[src/rtl/xc_malu_seq.sv]
// Iteration sequencer and packed-adder responder for the multi-cycle MALU engines.
// Optional RUN-cycle abort is enabled by defining XC_MALU_SEQ_TIMEOUT_EN (parameter TIMEOUT).
module xc_malu_seq (
  input  logic        clock,
  input  logic        resetn,
  input  logic        valid,
  input  logic        flush,
  input  logic        pw_32,
  input  logic        pw_16,
  input  logic        pw_8,
  input  logic        pw_4,
  input  logic        pw_2,
  input  logic [63:0] init_acc,
  input  logic [31:0] init_arg_0,
  input  logic [31:0] init_arg_1,
  output logic [5:0]  count,
  output logic [63:0] acc,
  output logic [31:0] arg_0,
  output logic [31:0] arg_1,
  input  logic [63:0] n_acc,
  input  logic [31:0] n_arg_0,
  input  logic [31:0] n_arg_1,
  input  logic        eng_ready,
  input  logic [63:0] eng_result,
  input  logic [31:0] padd_lhs,
  input  logic [31:0] padd_rhs,
  input  logic        padd_sub,
  input  logic        padd_cin,
  input  logic        padd_cen,
  output logic [31:0] padd_result,
  output logic [31:0] padd_cout,
  output logic [63:0] result,
  output logic        ready,
  output logic        busy,
  output logic        timeout
);

`ifdef XC_MALU_SEQ_TIMEOUT_EN
  parameter int unsigned TIMEOUT = 63;
`endif

  // Handshake: the core holds valid until ready; ready is a one-cycle registered
  // pulse, and valid still high in IDLE afterwards starts a new operation.
  typedef enum logic [1:0] {
    IDLE = 2'd0,
    RUN  = 2'd1,
    DONE = 2'd2
  } state_t;

  state_t      state_q, state_d;
  logic [5:0]  count_q;
  logic [63:0] acc_q;
  logic [31:0] arg_0_q, arg_1_q;
  logic [63:0] result_q;
  logic        ready_q;
  logic        run_timeout;

`ifdef XC_MALU_SEQ_TIMEOUT_EN
  logic timeout_q;
  assign run_timeout = (count_q == 6'(TIMEOUT)) && !eng_ready;
`else
  assign run_timeout = 1'b0;
`endif

  always_comb begin
    state_d = state_q;
    case (state_q)
      IDLE:    if (valid) state_d = RUN;
      RUN:     if (eng_ready || run_timeout) state_d = DONE;
      DONE:    state_d = IDLE;
      default: state_d = IDLE;
    endcase
    if (flush) state_d = IDLE;
  end

  always_ff @(posedge clock) begin
    if (!resetn) begin
      state_q <= IDLE;
      ready_q <= 1'b0;
    end else begin
      state_q <= state_d;
      ready_q <= (state_d == DONE);
    end
  end

`ifdef XC_MALU_SEQ_TIMEOUT_EN
  always_ff @(posedge clock) begin
    if (!resetn || flush) timeout_q <= 1'b0;
    else                  timeout_q <= (state_q == RUN) && run_timeout;
  end
  assign timeout = timeout_q;
`else
  assign timeout = 1'b0;
`endif

  // Iteration registers: flush clears them but deliberately leaves result intact.
  always_ff @(posedge clock) begin
    if (!resetn) begin
      count_q  <= '0;
      acc_q    <= '0;
      arg_0_q  <= '0;
      arg_1_q  <= '0;
      result_q <= '0;
    end else if (flush) begin
      count_q <= '0;
      acc_q   <= '0;
      arg_0_q <= '0;
      arg_1_q <= '0;
    end else begin
      case (state_q)
        IDLE: begin
          if (valid) begin
            count_q <= '0;
            acc_q   <= init_acc;
            arg_0_q <= init_arg_0;
            arg_1_q <= init_arg_1;
          end
        end
        RUN: begin
          acc_q   <= n_acc;
          arg_0_q <= n_arg_0;
          arg_1_q <= n_arg_1;
          count_q <= (count_q == 6'd63) ? 6'd63 : count_q + 6'd1;
          if (eng_ready)        result_q <= eng_result;
          else if (run_timeout) result_q <= '0;
        end
        default: ;
      endcase
    end
  end

  assign count  = count_q;
  assign acc    = acc_q;
  assign arg_0  = arg_0_q;
  assign arg_1  = arg_1_q;
  assign result = result_q;
  assign ready  = ready_q;
  assign busy   = (state_q != IDLE);

  // Packed adder: elem_lsb marks the bit positions where a new element starts.
  logic [31:0] elem_lsb;
  logic [31:0] rhs_eff;
  logic [31:0] sum;
  logic [31:0] cout_raw;
  logic        carry;

  always_comb begin
    if (pw_32)      elem_lsb = 32'h0000_0001;
    else if (pw_16) elem_lsb = 32'h0001_0001;
    else if (pw_8)  elem_lsb = 32'h0101_0101;
    else if (pw_4)  elem_lsb = 32'h1111_1111;
    else if (pw_2)  elem_lsb = 32'h5555_5555;
    else            elem_lsb = 32'h0000_0001;
  end

  always_comb begin
    rhs_eff  = padd_sub ? ~padd_rhs : padd_rhs;
    sum      = '0;
    cout_raw = '0;
    carry    = 1'b0;
    for (int i = 0; i < 32; i++) begin
      if (elem_lsb[i])    carry = padd_cin ^ padd_sub;
      else if (!padd_cen) carry = 1'b0;
      sum[i]      = padd_lhs[i] ^ rhs_eff[i] ^ carry;
      carry       = (padd_lhs[i] & rhs_eff[i]) | (padd_lhs[i] & carry) | (rhs_eff[i] & carry);
      cout_raw[i] = carry;
    end
  end

  assign padd_result = sum;
  assign padd_cout   = padd_cen ? cout_raw : 32'h0;

endmodule

[config.mk]
export PLATFORM = asap7
export DESIGN_NAME = xc_malu_seq
export DESIGN_NICKNAME = d
export VERILOG_FILES = /design/src/rtl/xc_malu_seq.sv
export SDC_FILE = /design/constraint.sdc
export NUM_CORES = 1
export LEC_CHECK = 0
export BUFFER_PORTS_ARGS = -buffer_cell BUFx4_ASAP7_75t_R
export CAP_MARGIN = 20
export CORE_AREA = 1 1 21.6 21.8
export CORNER = BC
export CTS_BUF_LIST = BUFx4_ASAP7_75t_R
export DETAILED_ROUTE_END_ITERATION = 7
export DIE_AREA = 0 0 22.6 22.8
export GPL_ROUTABILITY_DRIVEN = 0
export PLACE_DENSITY = 0.75
export SLEW_MARGIN = 0
export SYNTH_ARGS = -nofsm -noshare
export SYNTH_HDL_FRONTEND = slang
export SYNTH_SLANG_ARGS = --single-unit
[constraint.sdc]
# times in ps, capacitances in fF
create_clock -name clock -period 4090 [get_ports clock]
set_clock_uncertainty 20 [all_clocks]
set_input_delay 204.5 -clock clock [delete_from_list [all_inputs] [get_ports clock]]
set_output_delay 204.5 -clock clock [all_outputs]
set_load 1 [all_outputs]
==> results.tsv, run 1 <==
metric	value	unit
Initial Utilization	39.0	%
critical path class	input pin to primary output	
M3 wire length	2.17	mm
post-synthesis adder-cell area fraction	3.05	%
Root Buffer	BUFx4	
register area share after synthesis	35.4	%
Antenna Cells	0	
routed vias/inst	6.88	
library cells used by synthesis	32	
post-CTS setup buffers	0	
final WL	5.28	mm
largest family of logic cells by synthesized area	compound AO/OA/AOI/OAI gates	
initial drt markers	336	
Congestion Overflow GR	0	
Cell Area, Synth	165	µm²
simple logic cell fraction of the synthesized area	20.0	%
Slowest-stage cell, CP	OR5x1	
Setup violations, final	0	
Synth area leaders	DFFHQNx1 35%, OA211x2 14%, NAND2x1 11%, AO21x1 7.2%, AND3x1 6.7%	
# fillers	2150	
worst hold path class	flop to flop	
first-pass GRT wire length	7.78	mm
Max VDD drop	0.309	mV
RSZ-0062 raised after global routing	no	
NumNets Final	2368	
CP Data Required Time	3866	ps
Final period util	44.1	%
power density cells	803	mW/mm²
Total Routing Usage GR	12.0	%
total negative slack	0	ps
Die Area	515	µm²
compound-gate portion of the synthesized area	23.5	%
post-synthesis xor/xnor area fraction	6.53	%
Pwr Total	187	µW
cts hold-fix bufs	0	
DR WL M4	995	µm
Tmin final	1802	ps
area delta synth->final	41.3	%
TritonCTS clock tree	done	
Synth Register Bits	200	
Yosys warnings	1	
IO Port Bufs	660	
sequential cell area	58.3	µm²
wl on M2	1.64	mm
crit-path max FO	10	
row count	76	
vias post-DR	14600	
Slew headroom	1.09	%
leakage	0.161	µW
endpoints failing hold	0	
HPWL after DPL	4.14	mm
Max Clock Freq	555	MHz
Die Span X	22.6	µm
die height	22.8	µm
clock buffer depth	2	
later-pin clock latency in the skew report	63	ps
Synth top area share	35.4	%
share of cells above drive strength 1	52.4	%
outcome	completed	
Post-Syn Instances	1386	
core footprint	422	µm²
pin count of the biggest net entering global routing	136	
DR pass1 iterations	4	
most used cell, CP	FAx1	
Pins Over Slew Limit	0	
Setup crit end kind	primary output	
Yosys top cell by area	DFFHQNx1	
TritonCTS buffer count	17	
clock-pin slew on the worst setup and hold paths	28	ps
# clock sinks	200	
antenna viol nets, final	0	
H-tree depth	4	
Syn Area/Cell	0.119	µm²
DR top layer	M5	
Remaining DRCs	0	
Syn Nets	1798	
Ports	662	
Worst-Margin Slew	317	ps
Max Cap Viol	0	
post-CTS sizing	0	
area of the multi-input gates	87.6	µm²
CP Launch Type	input pin	
data arrival time at the worst-slack endpoint	1578	ps
routed wire length per instance	2.49	µm
biggest cell delay along the critical path	65	ps
number of global-route vias before repair	13900	
[per-layer routing]
layer | vias to the layer above | track usage, %
M6 | 0 | 0
M2 | 7317 | 22.6
M5 | 0 | 6.82
M1 | 5658 | -
M4 | 390 | 9.81
M7 | - | 0
M3 | 1222 | 20.7
[cells in the mapped netlist (all sizes together)]
cell type	number
OR2	2
OR5	2
OR3	4
NOR2	7
OA211	192
AO32	3
OAI21	2
MAJ	15
AOI21	8
AND4	1
OR4	1
BUF	116
OA21	17
INV	231
OA22	3
TIELO	1
AND3	127
XOR2	18
AO21	136
AO221	2
DFFHQN	200
AOI211	2
AOI22	1
NAND2	199
FA	15
XNOR2	49
AND2	32
[state kept, by name, indices dropped and copies added (netlist names)]
signal / cells
arg_0: 32
state_q: 2
count: 6
result: 64
arg_1: 32
acc: 64
[layout make-up]
cell class,instances,share of cell area (%)
clock buffer,19,0.833
clock inverter,13,0.871
inverter,231,4.35
multi-input combinational,838,37.6
sequential,200,25.1
tap,152,1.90
tie,1,0.0188
timing repair buffer,667,29.3
[cell families after synthesis]
kind of cell	count (synthesis)
buffers and inverters	347
adder cells (fa/ha/maj)	30
other	1
flip-flops	200
AND/OR/NAND/NOR	375
XOR/XNOR	67
AO/OA/AOI/OAI	366
[metrics by stage]
stage / std cells / area, µm² / worst slack, ps / hold WS [ps] / util [%]
6_report: 2121 / 233 / 2288 / 29.5 / 55.1
5_1_grt: 2121 / 233 / 2249 / 31.7 / 55.1
4_1_cts: 2120 / 232 / 2295 / 29.6 / 55.1
3_5_place_dp: 2088 / 228 / 2298 / 28.6 / 54.1
3_3_place_gp: 2088 / 228 / 2320 / 27.2 / 54.1
2_1_floorplan: 1386 / 165 / 2402 / 26.0 / -
[worst max-delay path: cells and delay by family]
| family | cells | cell delay [ps] |
|---|---|---|
| buffers and inverters | 4 | 74 |
| adders and majority gates | 26 | 679 |
| xor gates and xnor gates | 2 | 47 |
| AOI/OAI and AO/OA | 18 | 288 |
| and+or+nand+nor | 15 | 272 |
[worst paths after layout]
kind | from | end | slack [ps] | cells past startpoint
setup / recovery | pw_2 | padd_result[31] | 2288 | 65
hold / removal | arg_1[17] | arg_1[17] | 30 | 2
setup reg to reg | state_q[0] | result[52] | 3615 | 4
hold reg to reg | arg_1[17] | arg_1[17] | 30 | 2
[where the power goes]
part	switching (µW)	total (µW)	internal, µW
sequential	2.31	79.7	77.3
clock	29.0	42.9	13.9
combinational	22.8	64.4	41.4
total	54.2	187	133
[cells in the final DEF (no fill, tap or decap), types with 15 or more instances in the layout]
cell,count
BUFx4,679
INVx1,230
DFFHQNx1,199
NAND2x1,198
OA211x2,192
AO21x1,134
AND3x1,127
XNOR2x2,48
AND2x2,32
XOR2x2,18
OA21x2,17
MAJx2,15
FAx1,15
No activity file was read; power rests on OpenSTA's default activity.
==> run 2: changes to the inputs <==
Settings changed: ABC_AREA from default to 1, PLACE_DENSITY 0.75 to 0.77.
Clock period 4090 ps to 1450 ps, I/O delays scaled along.
==> results.tsv, run 2 <==
metric	value	unit
top-count cell post-synth	OA21x2	
Setup violations, final	0	
Antenna Cells	0	
TritonCTS clock tree	done	
DR pass1 iterations	4	
M2 global-route usage	23.4	%
Cell Area, Synth	163	µm²
Congestion Overflow GR	0	
final WL	5.03	mm
first-pass GRT wire length	7.54	mm
# clock sinks	200	
Worst-Margin Slew	216	ps
busiest grt layer	M2	
CP Launch Type	input pin	
antenna viol nets, final	0	
row count	76	
Post-DP Area	229	µm²
Yosys warnings	1	
pin count of the biggest net entering global routing	81	
Synth top area share	35.7	%
total negative slack	0	ps
M4 usage in global routing	7.69	%
Syn Area/Cell	0.118	µm²
post-CTS setup buffers	0	
power density cells	2280	mW/mm²
synth cell count leaders	249 x OA21x2, 237 x INVx1, 200 x DFFHQNx1	
Setup crit end kind	primary output	
Post-Syn Instances	1385	
later-pin clock latency in the skew report	64	ps
worst hold path class	input pin to flop	
Tmin final	1405	ps
crit-path max FO	31	
Root Buffer	BUFx4	
initial drt markers	239	
Slew headroom	32.6	%
die height	22.8	µm
outcome	completed	
cts hold-fix bufs	0	
# fillers	2161	
RSZ-0062 raised after global routing	no	
IO Port Bufs	660	
Synth Register Bits	200	
clock buffer depth	2	
Slowest-stage cell, CP	XOR2x2	
critical path class	input pin to primary output	
core footprint	422	µm²
clock-pin slew on the worst setup and hold paths	24	ps
Async S/R FF share, synth	0	%
CP Data Required Time	1358	ps
area delta synth->final	43.0	%
Initial Utilization	38.7	%
Remaining DRCs	0	
share of cells above drive strength 1	62.3	%
library cells used by synthesis	28	
number of global-route vias before repair	13700	
Syn Nets	1797	
endpoints failing hold	0	
Die Area	515	µm²
vias post-DR	14200	
routed vias/inst	6.66	
Main synth FF type	DFFHQNx1	
Total Routing Usage GR	11.6	%
NumNets Final	2386	
biggest cell delay along the critical path	31	ps
Yosys top cell by area	DFFHQNx1	
Ports	662	
H-tree depth	4	
most frequent cells in the layout	677 x BUFx4, 249 x OA21x2, 236 x INVx1	
Pins Over Slew Limit	0	
register area share after synthesis	35.7	%
Final period util	96.9	%
Max VDD drop	0.691	mV
routed wire length per instance	2.35	µm
fin area	234	µm²
Max Clock Freq	712	MHz
HPWL after DPL	4.05	mm
Synth area leaders	DFFHQNx1 36%, OA21x2 16%, AND2x2 8.5%, AO21x1 7.3%, INVx1 6.3%	
Max Cap Viol	0	
TritonCTS buffer count	17	
leakage	0.159	µW
routing usage on M3	20.8	%
Die Span X	22.6	µm
data arrival time at the worst-slack endpoint	1313	ps
most common cell after layout, fill and taps aside	BUFx4	
## run 2: changes by cell type after synthesis, moves of 31 or more
cell / before / now
OA211x2: 192 / 65
OA21x2: 17 / 249
XNOR2x2: 48 / 17
AND3x1: 127 / 4
AND2x2: 32 / 158
NAND2x1: 199 / 74
## run 2: cell families (layout without fill, tap and decap cells)
logic type                 Yosys count  after routing  synth area share, %
buffers and inverters              341            943                 11.2
and+or+nand+nor                    278            278                 15.0
adders and majority gates           15             15                 1.87
other                                1              1               0.0268
AOI/OAI and AO/OA                  494            494                 30.7
DFF                                200            200                 35.7
xor gates and xnor gates            56             56                 5.49
## run 2: cell type report
| cell class | count | area [µm²] | share of cell area (%) |
|---|---|---|---|
| multi-input cells | 843 | 86.9 | 37.2 |
| repair buffers | 670 | 68.8 | 29.5 |
| flip-flops and latches | 200 | 58.3 | 25.0 |
| inverters | 241 | 10.7 | 4.56 |
| well taps | 152 | 4.43 | 1.90 |
| clock inverters | 15 | 2.80 | 1.20 |
| clock buffers | 17 | 1.74 | 0.742 |
| tie cells | 1 | 0.0437 | 0.0187 |
## run 2: where the power goes
group | internal, µW | total [µW] | switching (µW)
sequential | 217 | 220 | 2.98
combinational | 123 | 189 | 66.0
clock | 37.7 | 123 | 85.4
total | 378 | 532 | 154
## run 2: worst paths after layout
kind,start,slack [ps],depth (start not counted),endpoint
min,eng_ready,9,3,state_q[0]
max reg2reg,state_q[1],996,8,acc[12]
min reg2reg,count[4],26,2,count[4]
max,padd_sub,45,66,padd_result[31]
## run 2: critical path: cells and delay by family
family                     cells  cell delay [ps]
AOI/OAI and AO/OA             31              546
and+or+nand+nor               15              293
adders and majority gates     14              255
buffers and inverters          4               72
xor gates and xnor gates       2               58
## run 2: timing repair
| item | in CTS | in global routing |
|---|---|---|
| setup endpoints to repair | 0 | 3 |
| hold endpoints to repair | 0 | 0 |
| gates resized for setup | 0 | 5 |
## run 2: layer usage
metal  share of wire (%)  wire [µm]
M3                    42       2120
M7                     0          0
M6                     0          0
M4                    16        829
M5                   7.7        388
M2                    34       1700
## run 2: per-stage QoR
stage | utilization (%) | worst slack (ps) | instances | power, µW | hold slack [ps]
after floorplan | - | 78.7 | 1385 | 335 | 23.4
after global placement | 54.1 | 44.5 | 2105 | 418 | 24.5
after detailed placement | 54.3 | 24.5 | 2107 | 417 | 24.8
after CTS | 55.3 | 22.7 | 2139 | 535 | 6.26
after global routing | 55.3 | 0.501 | 2139 | 548 | 1.78
final | 55.3 | 45.0 | 2139 | 532 | 8.93
==> run 3: changes to the inputs <==
Settings changed: HOLD_SLACK_MARGIN from default to 10.0, RECOVER_POWER from default to 50.
==> results.tsv, run 3 (same netlist as run 2, synthesis figures left out) <==
metric	value	unit
outcome	finished with violations	
failing checks	max-capacitance violations, max-slew violations	
DR pass1 iterations	4	
final WL	5.11	mm
NumNets Final	2447	
power density cells	2260	mW/mm²
R2R Path Start	state_q[1]	
Root Buffer	BUFx4	
Hold EP	result[31]	
number of global-route vias before repair	13700	
pin count of the biggest net entering global routing	81	
Ports	662	
clock-pin slew on the worst setup and hold paths	25	ps
row count	76	
switching share of power	29.0	%
vias post-DR	14600	
Worst-Margin Slew	406	ps
Max Cap Viol	1	
fin area	238	µm²
Pins Over Slew Limit	64	
first-pass GRT wire length	7.54	mm
RSZ-0062 raised after global routing	no	
register share of total power	40.9	%
# fillers	2105	
clock buffer depth	2	
routed vias/inst	6.63	
hold path start	eng_result[31]	
H-tree depth	4	
Max VDD drop	0.715	mV
biggest cell delay along the critical path	31	ps
TritonCTS buffer count	17	
total negative slack	0	ps
reg2reg setup slack	997	ps
die height	22.8	µm
fin util	56.4	%
fin worst setup slack	49.5	ps
Congestion Overflow GR	0	
Remaining DRCs	0	
IO Port Bufs	660	
Post-DP Area	229	µm²
most common cell after layout, fill and taps aside	BUFx4	
worst hold slack	16.4	ps
clock group share of total power	22.9	%
worst hold path class	input pin to flop	
Max Clock Freq	714	MHz
Total Routing Usage GR	11.6	%
Logic pwr share	36.1	%
Slowest-stage cell, CP	XOR2x2	
Die Area	515	µm²
area delta synth->final	45.6	%
Antenna Cells	0	
# clock sinks	200	
NetSw	156	µW
Tmin final	1400	ps
HPWL after DPL	4.05	mm
Post-Place Worst Slack	24.5	ps
endpoints failing hold	0	
critical path class	input pin to primary output	
Slew headroom	-26.8	%
initial drt markers	242	
most frequent cells in the layout	676 x BUFx4, 249 x OA21x2, 237 x INVx1	
Setup crit end kind	primary output	
share of cells above drive strength 1	63.3	%
leakage	0.161	µW
data arrival time at the worst-slack endpoint	1308	ps
Setup violations, final	0	
hold depth	2	
post-CTS setup buffers	0	
core footprint	422	µm²
later-pin clock latency in the skew report	64	ps
R2R depth	8	
Initial Utilization	38.7	%
CP Launch Type	input pin	
Die Span X	22.6	µm
routed wire length per instance	2.32	µm
P_int	381	µW
antenna viol nets, final	0	
CP Data Required Time	1358	ps
TritonCTS clock tree	done	
RR Endpoint	acc[12]	
Final period util	96.6	%
crit-path max FO	31	
run 3: area by class of cell:
type,instances,area [µm²],share of cell area [%]
Multi-Input combinational cell,843,86.8,36.5
Tie cell,1,0.0437,0.0184
Timing Repair Buffer,731,73.2,30.8
Tap cell,152,4.43,1.86
Clock buffer,17,1.74,0.729
Clock inverter,15,2.80,1.18
Sequential cell,200,58.3,24.5
Inverter,241,10.6,4.47
run 3: metrics by stage:
stage                     instances  power (µW)
after floorplan                1385         335
after global placement         2105         418
after detailed placement       2107         417
after CTS                      2141         535
after global routing           2200         552
final                          2200         537
run 3: worst max-delay path by stage:
stage / start / end / slack, ps
after floorplan: padd_sub / padd_result[31] / 79
after global placement: padd_sub / padd_result[31] / 44
after detailed placement: padd_sub / padd_result[31] / 25
after CTS: padd_sub / padd_result[31] / 23
after global routing: padd_sub / padd_result[31] / 1
final: padd_sub / padd_result[31] / 50
run 3: timing repair:
| item | 4_1_cts | 5_1_grt |
|---|---|---|
| setup endpoints to repair | 0 | 3 |
| hold endpoints to repair | 2 | 59 |
| hold buffers | 2 | 59 |
| resized for setup | 0 | 5 |
run 3: metal layers:
layer	track usage, %	wire length (µm)	vias up
M1	-	-	5686
M2	23.4	1710	7416
M3	20.8	2190	1139
M4	7.73	837	350
M5	5.72	377	4
M6	0	0	0
M7	0	0	-
run 3: power groups by stage:
stage                     sequential (µW)  clock (µW)  combinational (µW)
after global routing                  220         131                 201
final                                 220         123                 194
after CTS                             220         125                 190
after detailed placement              228           0                 189
after global placement                228           0                 191
after floorplan                       228           0                 107
run 3: critical path, delay by kind of cell:
family | cells | cell delay, ps
compound gates | 31 | 546
xor+xnor | 2 | 58
fa+ha+maj | 14 | 255
buf+inv | 4 | 69
simple gates | 15 | 293
